[src/rtl/quar_pkg.sv]
// Shared definitions for the quarantine-lock controller: state encoding,
// the FSM state type and the default configuration constants.
package quar_pkg;

   localparam logic [1:0] ST_IDLE    = 2'd0;
   localparam logic [1:0] ST_ENTRY   = 2'd1;
   localparam logic [1:0] ST_CHECK   = 2'd2;
   localparam logic [1:0] ST_LOCKOUT = 2'd3;

   typedef enum logic [1:0] {
      IDLE    = ST_IDLE,
      ENTRY   = ST_ENTRY,
      CHECK   = ST_CHECK,
      LOCKOUT = ST_LOCKOUT
   } state_t;

   localparam int unsigned DEF_N_DIGITS   = 4;
   localparam int unsigned DEF_DIGIT_W    = 4;
   localparam int unsigned DEF_MAX_TRIES  = 3;
   localparam int unsigned DEF_LOCK_TICKS = 8;

endpackage

[src/rtl/quar_entry_shift.sv]
// Digit collection buffer: shifts digits in at the LSB end and keeps a
// saturating count of digits held; clear wins over a shift.
module quar_entry_shift
   import quar_pkg::*;
#(
   parameter int unsigned N_DIGITS = DEF_N_DIGITS,
   parameter int unsigned DIGIT_W  = DEF_DIGIT_W,
   localparam int unsigned CODE_W  = N_DIGITS * DIGIT_W,
   localparam int unsigned CW      = $clog2(N_DIGITS + 1)
) (
   input  logic               slowclock,
   input  logic               reset,
   input  logic               clear,
   input  logic               shift_en,
   input  logic [DIGIT_W-1:0] digit,
   output logic [CODE_W-1:0]  code,
   output logic [CW-1:0]      count
);

   localparam logic [CW-1:0] FULL = CW'(N_DIGITS);

   logic [CODE_W-1:0] code_q, code_d;
   logic [CW-1:0]     count_q, count_d;

   // Once the buffer is full further digits are dropped, so the held code is never disturbed.
   always_comb begin
      code_d  = code_q;
      count_d = count_q;
      if (clear) begin
         code_d  = '0;
         count_d = '0;
      end else if (shift_en && (count_q < FULL)) begin
         code_d  = (code_q << DIGIT_W) | CODE_W'(digit);
         count_d = count_q + CW'(1);
      end
   end

   always_ff @(posedge slowclock or negedge reset) begin
      if (!reset) begin
         code_q  <= '0;
         count_q <= '0;
      end else begin
         code_q  <= code_d;
         count_q <= count_d;
      end
   end

   assign code  = code_q;
   assign count = count_q;

endmodule

[src/rtl/quar_lock_ctrl.sv]
// Quarantine-lock controller: collects a code, checks it on pulseC and toggles QUAR.
// Define QUAR_LOCKOUT_EN to enable failed-attempt counting and the timed LOCKOUT state.
module quar_lock_ctrl
   import quar_pkg::*;
#(
   parameter int unsigned N_DIGITS   = DEF_N_DIGITS,
   parameter int unsigned DIGIT_W    = DEF_DIGIT_W,
   parameter int unsigned MAX_TRIES  = DEF_MAX_TRIES,
   parameter int unsigned LOCK_TICKS = DEF_LOCK_TICKS,
   localparam int unsigned CODE_W    = N_DIGITS * DIGIT_W,
   localparam int unsigned CW        = $clog2(N_DIGITS + 1),
   localparam int unsigned TW        = $clog2(MAX_TRIES + 1)
) (
   input  logic               slowclock,
   input  logic               reset,
   input  logic [DIGIT_W-1:0] digit_in,
   input  logic               digit_valid,
   input  logic               pulseC,
   input  logic [CODE_W-1:0]  secret,
   output logic               QUAR,
   output logic               outputFlag,
   output logic               fail,
   output logic               locked,
   output logic [CW-1:0]      entry_count,
   output logic [TW-1:0]      tries_left
);

   localparam logic [CW-1:0] FULL       = CW'(N_DIGITS);
   localparam logic [TW-1:0] TRIES_FULL = TW'(MAX_TRIES);

   // Zero tries or zero lockout ticks is not a meaningful configuration.
   if ((MAX_TRIES == 0) || (LOCK_TICKS == 0)) begin : g_unsupported_cfg
   end

   state_t            state_q, state_d;
   logic              quar_q, quar_d;
   logic              fail_q, fail_d;
   logic              out_flag_q;
   logic              clear, shift_en, code_match;
   logic [CODE_W-1:0] code;
   logic [CW-1:0]     count;

`ifdef QUAR_LOCKOUT_EN
   localparam int unsigned  LW        = $clog2(LOCK_TICKS + 1);
   localparam logic [LW-1:0] LOCK_LAST = LW'(LOCK_TICKS - 1);

   logic [TW-1:0] tries_q, tries_d;
   logic [LW-1:0] lock_cnt_q, lock_cnt_d;
`endif

   quar_entry_shift #(
      .N_DIGITS (N_DIGITS),
      .DIGIT_W  (DIGIT_W)
   ) u_entry (
      .slowclock (slowclock),
      .reset     (reset),
      .clear     (clear),
      .shift_en  (shift_en),
      .digit     (digit_in),
      .code      (code),
      .count     (count)
   );

   assign code_match = (count == FULL) && (code == secret);

   always_comb begin
      state_d  = state_q;
      quar_d   = quar_q;
      fail_d   = 1'b0;
      clear    = 1'b0;
      shift_en = 1'b0;
`ifdef QUAR_LOCKOUT_EN
      tries_d    = tries_q;
      lock_cnt_d = lock_cnt_q;
`endif
      case (state_q)
         IDLE, ENTRY: begin
            if (pulseC) begin
               state_d = CHECK;
            end else if (digit_valid) begin
               shift_en = 1'b1;
               state_d  = ENTRY;
            end
         end
         CHECK: begin
            clear   = 1'b1;
            state_d = IDLE;
            if (code_match) begin
               quar_d = ~quar_q;
`ifdef QUAR_LOCKOUT_EN
               tries_d = TRIES_FULL;
`endif
            end else begin
               fail_d = 1'b1;
`ifdef QUAR_LOCKOUT_EN
               // The last permitted attempt lands at zero rather than wrapping.
               if (tries_q > TW'(1)) begin
                  tries_d = tries_q - TW'(1);
               end else begin
                  tries_d    = '0;
                  lock_cnt_d = '0;
                  state_d    = LOCKOUT;
               end
`endif
            end
         end
`ifdef QUAR_LOCKOUT_EN
         LOCKOUT: begin
            if (lock_cnt_q == LOCK_LAST) begin
               lock_cnt_d = '0;
               tries_d    = TRIES_FULL;
               state_d    = IDLE;
            end else begin
               lock_cnt_d = lock_cnt_q + LW'(1);
            end
         end
`endif
         default: begin
            state_d = IDLE;
         end
      endcase
   end

   always_ff @(posedge slowclock or negedge reset) begin
      if (!reset) begin
         state_q    <= IDLE;
         quar_q     <= 1'b0;
         fail_q     <= 1'b0;
         out_flag_q <= 1'b1;
      end else begin
         state_q    <= state_d;
         quar_q     <= quar_d;
         fail_q     <= fail_d;
         out_flag_q <= 1'b0;
      end
   end

`ifdef QUAR_LOCKOUT_EN
   always_ff @(posedge slowclock or negedge reset) begin
      if (!reset) begin
         tries_q    <= TRIES_FULL;
         lock_cnt_q <= '0;
      end else begin
         tries_q    <= tries_d;
         lock_cnt_q <= lock_cnt_d;
      end
   end

   assign locked     = (state_q == LOCKOUT);
   assign tries_left = tries_q;
`else
   assign locked     = 1'b0;
   assign tries_left = TRIES_FULL;
`endif

   assign QUAR        = quar_q;
   assign outputFlag  = out_flag_q;
   assign fail        = fail_q;
   assign entry_count = count;

endmodule
[config.mk]
export PLATFORM = asap7
export DESIGN_NAME = quar_lock_ctrl
export DESIGN_NICKNAME = d
export VERILOG_FILES = /design/src/rtl/quar_pkg.sv /design/src/rtl/quar_entry_shift.sv /design/src/rtl/quar_lock_ctrl.sv
export SDC_FILE = /design/constraint.sdc
export NUM_CORES = 1
export LEC_CHECK = 0
export ABC_AREA = 1
export BUFFER_PORTS_ARGS = -buffer_cell BUFx2_ASAP7_75t_R
export CORE_MARGIN = 1
export CORE_UTILIZATION = 45
export CORNER = BC
export DETAILED_ROUTE_END_ITERATION = 6
export PLACE_DENSITY = 0.68
export SLEW_MARGIN = 5
export SYNTH_ARGS = -nofsm -noshare
export SYNTH_HDL_FRONTEND = slang
export SYNTH_SLANG_ARGS = --single-unit
[constraint.sdc]
# times in ps, capacitances in fF
create_clock -name slowclock -period 220 [get_ports slowclock]
set_clock_uncertainty 15 [all_clocks]
set_input_delay 44 -clock slowclock [delete_from_list [all_inputs] [get_ports slowclock]]
set_output_delay 44 -clock slowclock [all_outputs]
set_load 10 [all_outputs]
==> results of run 1 <==
-- routing by layer --
layer | up-vias | share of wire, % | global-route usage (%)
M5 | 0 | 8.2 | 3.82
M7 | - | 0 | 0
M3 | 62 | 48 | 11.9
M4 | 24 | 7.1 | 1.35
M1 | 525 | - | -
M6 | 0 | 0 | 0
M2 | 728 | 36 | 12.7
-- per-stage QoR --
step | utilization [%] | setup WS (ps)
after global placement | 55.7 | 40.9
after detailed placement | 55.7 | 39.7
after CTS | 56.6 | 18.5
after global routing | 56.7 | 12.5
final | 56.7 | 18.9
after floorplan | - | 52.7
-- final cells by class --
cell class | count | area share (%)
tie | 28 | 4.59
timing repair buffer | 30 | 8.20
sequential | 24 | 34.1
tap | 50 | 5.47
clock buffer | 4 | 1.48
inverter | 27 | 4.48
multi-input combinational | 84 | 41.7
-- cell usage after synthesis (all sizes together), types with 6 or more instances --
master / number
NAND2: 10
AO22: 16
DFFASRHQN: 24
INV: 27
NAND3: 6
NOR2: 20
BUF: 6
XNOR2: 8
XOR2: 9
-- flip-flops by register name (all words and copies together) (netlist names) --
register       flops
fail               1
u_entry.count      3
u_entry.code      16
state_q            2
outputFlag         1
QUAR               1
-- worst max-delay path by stage --
stage / endpoint / slack (ps) / cells after the start
3_3_place_gp: QUAR / 41 / 8
2_1_floorplan: QUAR / 53 / 7
5_1_grt: entry_count[0] / 13 / 2
6_report: entry_count[0] / 19 / 2
4_1_cts: entry_count[0] / 18 / 2
3_5_place_dp: QUAR / 40 / 8
-- cells in the final DEF (no fill, tap or decap), drive strengths merged --
cell / synthesis / final
DFFASRHQN: 24 / 24
TIELO: 1 / 2
XNOR2: 8 / 8
NAND3: 6 / 6
AO21: 1 / 1
AND2: 2 / 2
TIEHI: 1 / 26
NAND2: 10 / 10
AO32: 2 / 2
INV: 27 / 27
OA21: 1 / 1
XOR2: 9 / 9
AOI21: 2 / 2
BUF: 6 / 34
OAI22: 1 / 1
AOI22: 1 / 1
AND3: 2 / 2
NOR3: 2 / 2
NOR2: 20 / 20
AO22: 16 / 16
OAI21: 1 / 1
-- cells by family after synthesis --
logic type,synth area share [%]
other cells,0.396
xor+xnor,12.4
buf+inv,8.24
simple gates,22.9
flops,41.1
compound gates,15.0
-- power by group through the flow --
stage | combinational (mW) | clock, mW | sequential, mW
global placement | 0.122 | 0 | 0.134
finish | 0.123 | 0.0879 | 0.131
detailed placement | 0.123 | 0 | 0.135
floorplan | 0.102 | 0 | 0.133
CTS | 0.124 | 0.0892 | 0.131
global route | 0.129 | 0.0945 | 0.132
==> results.md, run 1 <==
- Reg clk slew, reported paths: ~29 ps
- Hold Startpoint: digit_in[3]
- WL M3: around 180 um
- Placed insts: 242
- Post-cts resize count: 0
- Max_cap viols: 0
- Fin. Hold Viols: 0
- Routed wl M4: 26 um
- RSZ-0062 raised after global routing: false
- Syn Area/Cell: 0.155 um2
- H-tree depth: 1
- Clock latency on the worst-skew pair: 35 ps
- Fin cells: about 250
- DRC: 0
- Worst path slowest cell: DFFASRHQNx1
- Sw frac: about two fifths
- TritonCTS clock tree: built
- Asr flop ratio synth: between 90% and 100%
- Pwr/cell area: 12800 mW/mm2
- Largest net degree at the start of global routing: 25
- Outcome: finished, final reports clean
- Synth top area share: 41.1%
- Final #Nets: roughly 220
- Cts hold-fix bufs: 0
- Total Wirelength: ~370 um
- DR WL/cell: roughly 1.5 um
- HP Class: in -> reg
- Pwr Total: ~0.34 mW
- P_int: approximately 0.21 mW
- Total CTS buffers: 3
- Register bit total from synthesis: 24
- Critical path peak fanout: 4
- Register area share after synthesis: about two fifths
- Peak supply drop: 3.29 mV
- Gate power share: between 30% and 40%
- Top FF cell, synth: DFFASRHQNx1
- Synth warnings: 1
- Postcts setup bufs: 0
- Worst hold slack: about 3.3 ps
- Crit start category: flip-flop
- Die footprint: 81.2 um2
- Count of cell types in the netlist: 31
- Top cell type by total area after synthesis: DFFASRHQNx1
- Reg area: about 9 um2
- Via count: roughly 1300
- Starting Density: a little under half
- N_diodes: 0
- Max clock buf depth: 2
- Number of iterations in the first detailed-routing pass: 2
- Reg power frac: a little under two fifths
- Final period util: about nine tenths
- Die Span Y: 9.01 um
- WHS Path Cells: 2
- Final instance area: between 20 and 30 um2
- Aggregate global routing overflow: 0
- Worst flop-to-flop path endpoint: u_entry.code[4]
- CP max stage delay: roughly 55 ps
- Placer Congestion: just over 0.5
- CP Cell Sequence: INVx1, BUFx2
- WS Path Type: reg -> out
- GRT Overall Usage: under 10%
- Hpwl dp: approximately 300 um
- Delay-heaviest family, CP: flip-flops
- Vias/cell: approximately 5.4
- Crit. End Element: output pin
- Multi-input logic area: 11.1 um2
- Worst reg-to-reg path cell count: 5
- Reg2reg start: state_q[1]
- Global-route wire length before repair: slightly above 600 um
- Slew Limit Fails: 0
- PortBufs: 29
- Mapped Area: roughly 22 um2
- Relative slew slack: between 70% and 80%
- Placed Area: around 26 um2
- Worst Path Required: around 160 ps
- Leakage: 12.3 nW
- Clk root buf: BUFx2
- Worst-margin pin slew: between 70 and 80 ps
- Number of global-route vias before repair: 1369
- Die Width: around 9 um
- Buffers & Inverters on Critical Path: 2
- Hold Path Sink: u_entry.code[3]
- Switch Pwr: 0.134 mW
- Sink Count: 24
- Row count: 25
- Mapped Cells: 143
- Post-DRT Antenna Nets: 0
- Final setup fails: 0
- Data arrival time of the critical path: 142 ps
- Core Footprint: ~47 um2
- Area Overhead vs Synth: 20.6%
- TNS Setup: 0 ps
- Reg2Reg Setup Slack: around 39 ps
- Initial drt markers: 17
- Post-layout min period: 201 ps
- Share of layout cells above drive strength 1: a little under two fifths
- Worst setup path start: u_entry.count[0]
- M2 wire length: around 130 um
- I/O pins: 33
- Top cells by area, synth: DFFASRHQNx1 (41%), NOR2x1 (6.7%), AO22x2 (6.6%), XOR2x2 (6.5%), INVx1 (5.1%)
- Fillcell total: around 250
- Fmax: around 5000 MHz
- Clock share of power: roughly a quarter
Power figures use the tool's default switching activity.
==> run 2, diff against run 1 <==
CORE_UTILIZATION = 30   (was 45)
PLACE_DENSITY = unset   (was 0.68)
clock period = 170 ps   (was 220 ps; I/O delays follow)
==> run 2 against run 1 <==
Net effect:
- the flow now finishes with violations (setup timing)
- worst setup slack lost 26 ps
- clock power up 31%
- sequential power increased by 27%
- worst hold slack gained 0.64 ps
- largest power group is now combinational logic
==> results.md, run 2 (synthesis gave the netlist of run 1 again) <==
- Final period util: 104%
- Critical path peak fanout: 4
- Worst reg-to-reg path cell count: 8
- Hpwl dp: 317 um
- Max FFs per register: 16
- Fin cells: 289
- Final instance area: about 30 um2
- Hold Path Sink: state_q[1]
- Largest net degree at the start of global routing: 25
- Die Width: 10.6 um
- Clk root buf: BUFx2
- GRT Overall Usage: between 4 and 5%
- Data arrival time of the critical path: about 130 ps
- Pwr Total: about 0.48 mW
- Global-route wire length before repair: between 600 and 700 um
- Placed Area: around 27 um2
- M3 usage: under 10%
- Fin. Hold Viols: 0
- H-tree depth: 1
- Max clock buf depth: 2
- Outcome: finished with violations
- Leakage: 15.8 nW
- WL M3: approximately 190 um
- DRC: 0
- Total CTS buffers: 3
- Most frequent cells in the layout: BUFx2 (36), TIEHIx1 (26), DFFASRHQNx1 (24)
- Post-DRT Antenna Nets: 0
- Reg2reg start: u_entry.count[1]
- Vias/cell: 5.17
- Aggregate global routing overflow: 0
- Total Wirelength: ~410 um
- Max_cap viols: 0
- Number of global-route vias before repair: 1490
- Share of layout cells above drive strength 1: 47.1%
- Row count: 31
- RSZ-0062 raised after global routing: true
- Post-layout min period: ~180 ps
- WHS Path Cells: 3
- Starting Density: slightly above 30%
- Core Util, Final: between 40% and 50%
- Crit start category: flip-flop
- Routed wl M4: 28 um
- Crit. End Element: output pin
- I/O pins: 33
- Worst setup margin: -6.67 ps
- Slew Limit Fails: 0
- Peak supply drop: 4.03 mV
- Relative slew slack: between 70% and 80%
- Die Span Y: around 11 um
- Hold Startpoint: pulseC
- Worst flop-to-flop path endpoint: fail
- Sink Count: 24
- Reg2Reg Setup Slack: -3 ps
- TritonCTS clock tree: built
- Initial drt markers: 33
- N_diodes: 0
- Area Overhead vs Synth: 36.0%
- Die footprint: around 110 um2
- Reg clk slew, reported paths: 30 ps
- Final setup fails: 3
- Final #Nets: ~250
- HP Class: in -> reg
- Worst Path Required: between 100 and 150 ps
- Via count: approximately 1500
- Clock latency on the worst-skew pair: between 30 and 40 ps
- Worst hold slack: ~4 ps
- M4 usage: 1.74%
- Number of iterations in the first detailed-routing pass: 2
- Commonest non-fill, non-tap cell in the layout: BUFx2
- Top Usage Layer GRT: M2
- DR WL/cell: about 1.4 um
- Core Footprint: 71.4 um2
- Violated checks: setup timing
- Worst-margin pin slew: about 80 ps
- M2 usage: a little over a tenth
- M2 wire length: 166 um
- Fmax: around 5700 MHz
- Placer Congestion: 0.529
- Pwr/cell area: 16100 mW/mm2
- Placed insts: 262
- WS Path Type: reg -> out
- PortBufs: 29
==> run 2: cell count changes in the layout (fill, tap and decap cells not counted), sizes merged <==
cell	previous run	this run
BUF	34	63
NOR2	20	21
==> run 2: worst max path at each step <==
| stage | from | endpoint | slack, ps | cells past startpoint |
|---|---|---|---|---|
| after detailed placement | u_entry.code[14] | QUAR | 1 | 8 |
| after CTS | u_entry.count[0] | entry_count[0] | -7 | 3 |
| after global placement | secret[11] | QUAR | 2 | 8 |
| after global routing | u_entry.count[0] | entry_count[0] | -10 | 3 |
| final | u_entry.count[0] | entry_count[0] | -7 | 3 |
| after floorplan | u_entry.code[15] | QUAR | 3 | 7 |
==> run 2: area by class of cell <==
| cell class | count | area (um2) |
|---|---|---|
| clock buffer | 4 | 0.394 |
| fill | 377 | 41.3 |
| inverter | 27 | 1.27 |
| multi-input combinational | 85 | 11.3 |
| sequential | 24 | 9.10 |
| tap | 62 | 1.81 |
| tie | 28 | 1.22 |
| timing repair buffer | 59 | 5.03 |
==> run 2: per-stage QoR <==
step / worst slack, ps / setup TNS (ps)
floorplan: 2.73 / 0
global placement: 1.69 / 0
CTS: -6.65 / -8.41
detailed placement: 1.46 / 0
global route: -9.77 / -27.8
finish: -6.67 / -12.1
==> run 2: critical path, stage by stage, from the launching register on <==
cell         delay [ps]
DFFASRHQNx1          47
BUFx3                18
INVx3                 7
BUFx6f               16
==> run 2: power breakdown <==
part,switching (mW),internal [mW]
clock network,0.0646,0.0507
registers,0.0114,0.155
logic,0.108,0.0933
total,0.184,0.299
==> run 2: layer usage <==
| layer | up-vias | part of all wire [%] |
|---|---|---|
| M7 | - | 0 |
| M6 | 0 | 0 |
| M5 | 0 | 6.1 |
| M4 | 27 | 6.8 |
| M3 | 61 | 46 |
| M2 | 819 | 40 |
| M1 | 586 | - |
==> run 2: timing repair <==
| item | CTS | global route |
|---|---|---|
| resized for setup | 13 | 9 |
| cloned | 0 | 1 |
| endpoints found under the setup margin | 6 | 21 |
| hold buffers | 7 | 1 |
| setup buffers | 7 | 7 |
| endpoints found under the hold margin | 29 | 1 |
| pin swaps | 3 | 1 |
==> run 3, diff against run 2 <==
REMOVE_ABC_BUFFERS = 1   (was unset)
==> run 3 against run 2 <==
Net effect:
- the run still ends with setup timing unresolved
- final cell count unchanged
- flip-flop and latch count unchanged
- worst hold slack worse by 0.52 ps
- highest routed layer unchanged
- combinational power about the same
- total power down 0.26%
==> results.md, run 3 (synthesis gave the netlist of run 1 again) <==
- Outcome: finished with violations
- Violated checks: setup timing
- Top Usage Layer GRT: M3
- Fmax: between 5000 and 6000 MHz
- P_int: 0.298 mW
- Fillcell total: about 370
- N_diodes: 0
- Sink Count: 24
- Max clock buf depth: 2
- Worst Path Required: roughly 120 ps
- Final #Nets: between 200 and 300
- Vias/cell: ~5.2
- Starting Density: slightly above 30%
- Aggregate global routing overflow: 0
- Gate power share: between 40% and 50%
- H-tree depth: 1
- Slew Limit Fails: 0
- Final period util: 103%
- I/O pins: 33
- Worst path slowest cell: DFFASRHQNx1
- Routed wl M4: 34 um
- Die footprint: roughly 110 um2
- WL M3: 213 um
- Clk root buf: BUFx2
- HP Class: in -> reg
- Crit. End Element: output pin
- Hold Startpoint: digit_in[3]
- Crit start category: flip-flop
- DR WL/cell: around 1.4 um
- Number of global-route vias before repair: roughly 1500
- Pwr/cell area: about 16000 mW/mm2
- Reg power frac: between 30% and 40%
- CP max stage delay: 48 ps
- M2 usage: approximately a tenth
- Post-DRT Antenna Nets: 0
- Total Wirelength: roughly 420 um
- Switch Pwr: between 0.15 and 0.2 mW
- Worst flop-to-flop path endpoint: fail
- Placed Area: 27.4 um2
- M4 usage: under 10%
- Via count: 1508
- Pwr Total: approximately 0.48 mW
- Hold Path Sink: u_entry.code[3]
- Critical path peak fanout: 2
- GRT Overall Usage: between 4 and 5%
- PortBufs: 29
- Hpwl dp: about 320 um
- Data arrival time of the critical path: about 130 ps
- Max FFs per register: 16
- Reg area: 9.10 um2
- Die Span Y: about 11 um
- Multi-input logic area: 11.3 um2
- WHS Path Cells: 3
- Die Width: 10.6 um
- Area Overhead vs Synth: 35.5%
- Global-route wire length before repair: approximately 680 um
- DRC: 0
- Placer Congestion: around 0.51
- Post-layout min period: approximately 180 ps
- Commonest non-fill, non-tap cell in the layout: BUFx2
- Core Footprint: just over 70 um2
- CP Cell Sequence: BUFx3, INVx3, BUFx6f
- Sw frac: 38.2%
- Relative slew slack: 82.2%
- Most frequent cells in the layout: BUFx2 (38), TIEHIx1 (26), DFFASRHQNx1 (24)
- Total CTS buffers: 3
- WS Path Type: reg -> out
- Reg2reg start: u_entry.count[1]
- Worst setup margin: -5.16 ps
- Final setup fails: 3
- Fin. Hold Viols: 0
- Row count: 31
- Number of iterations in the first detailed-routing pass: 2
- Worst reg-to-reg path cell count: 8
- Reg clk slew, reported paths: 31 ps
- Max_cap viols: 0
- Clock latency on the worst-skew pair: between 30 and 40 ps
- Final instance area: between 20 and 30 um2
- Reg2Reg Setup Slack: -1 ps
- Share of layout cells above drive strength 1: 46.7%
- Leakage: around 16 nW
- TritonCTS clock tree: built
- Clock share of power: about a quarter
- RSZ-0062 raised after global routing: true
- M2 wire length: 153 um
- Initial drt markers: 31
- Largest net degree at the start of global routing: 20
- Peak supply drop: around 3.7 mV
- Worst-margin pin slew: between 50 and 60 ps
- M3 usage: 10.2%
run 3: repair_timing:
| item | 4_1_cts | 5_1_grt |
|---|---|---|
| pin swaps | 1 | 0 |
| endpoints found under the hold margin | 23 | 0 |
| resized for setup | 13 | 4 |
| setup endpoints to repair | 6 | 23 |
| hold buffers | 10 | 0 |
| cloned | 0 | 1 |
| setup buffers | 6 | 5 |
run 3: stage by stage:
stage          hold slack [ps]  TNS, ps  instances  utilization (%)  worst slack [ps]
2_1_floorplan            -6.79        0        163                -              2.73
3_3_place_gp              27.9        0        263             38.4              4.06
3_5_place_dp              27.9        0        263             38.4              1.41
4_1_cts                   2.63    -18.1        283             41.0             -13.4
5_1_grt                   1.88    -23.1        289             42.0             -8.53
6_report                  3.42    -7.25        289             42.0             -5.16
run 3: routing by layer:
layer,part of all wire (%),vias up
M1,-,588
M2,37,825
M3,51,76
M4,8.1,19
M5,3.8,0
M6,0,0
M7,0,-
run 3: final cells by class:
class                           count  area share (%)
Multi-Input combinational cell     85            37.5
Clock buffer                        4            1.31
Inverter                           27            4.18
Tap cell                           62            6.03
Timing Repair Buffer               59            16.5
Sequential cell                    24            30.4
Tie cell                           28            4.09
run 3: worst max-delay path by stage:
stage,start,endpoint,slack (ps),depth (start not counted)
5_1_grt,u_entry.count[0],entry_count[0],-9,3
6_report,u_entry.count[0],entry_count[0],-5,3
4_1_cts,u_entry.count[0],entry_count[0],-13,3
2_1_floorplan,u_entry.code[15],QUAR,3,7
3_5_place_dp,u_entry.code[14],QUAR,1,8
3_3_place_gp,u_entry.code[14],QUAR,4,8
run 3: critical path: cells and delay by family, from the launching register on:
| family | cells | cell delay [ps] |
|---|---|---|
| buf+inv | 3 | 40 |
| flops | 1 | 48 |
run 3: power by group through the flow:
stage	Sequential (mW)	Combinational, mW	Clock (mW)
finish	0.166	0.199	0.116
global route	0.167	0.208	0.123
CTS	0.168	0.190	0.118
detailed placement	0.173	0.171	0
global placement	0.173	0.171	0
floorplan	0.173	0.126	0
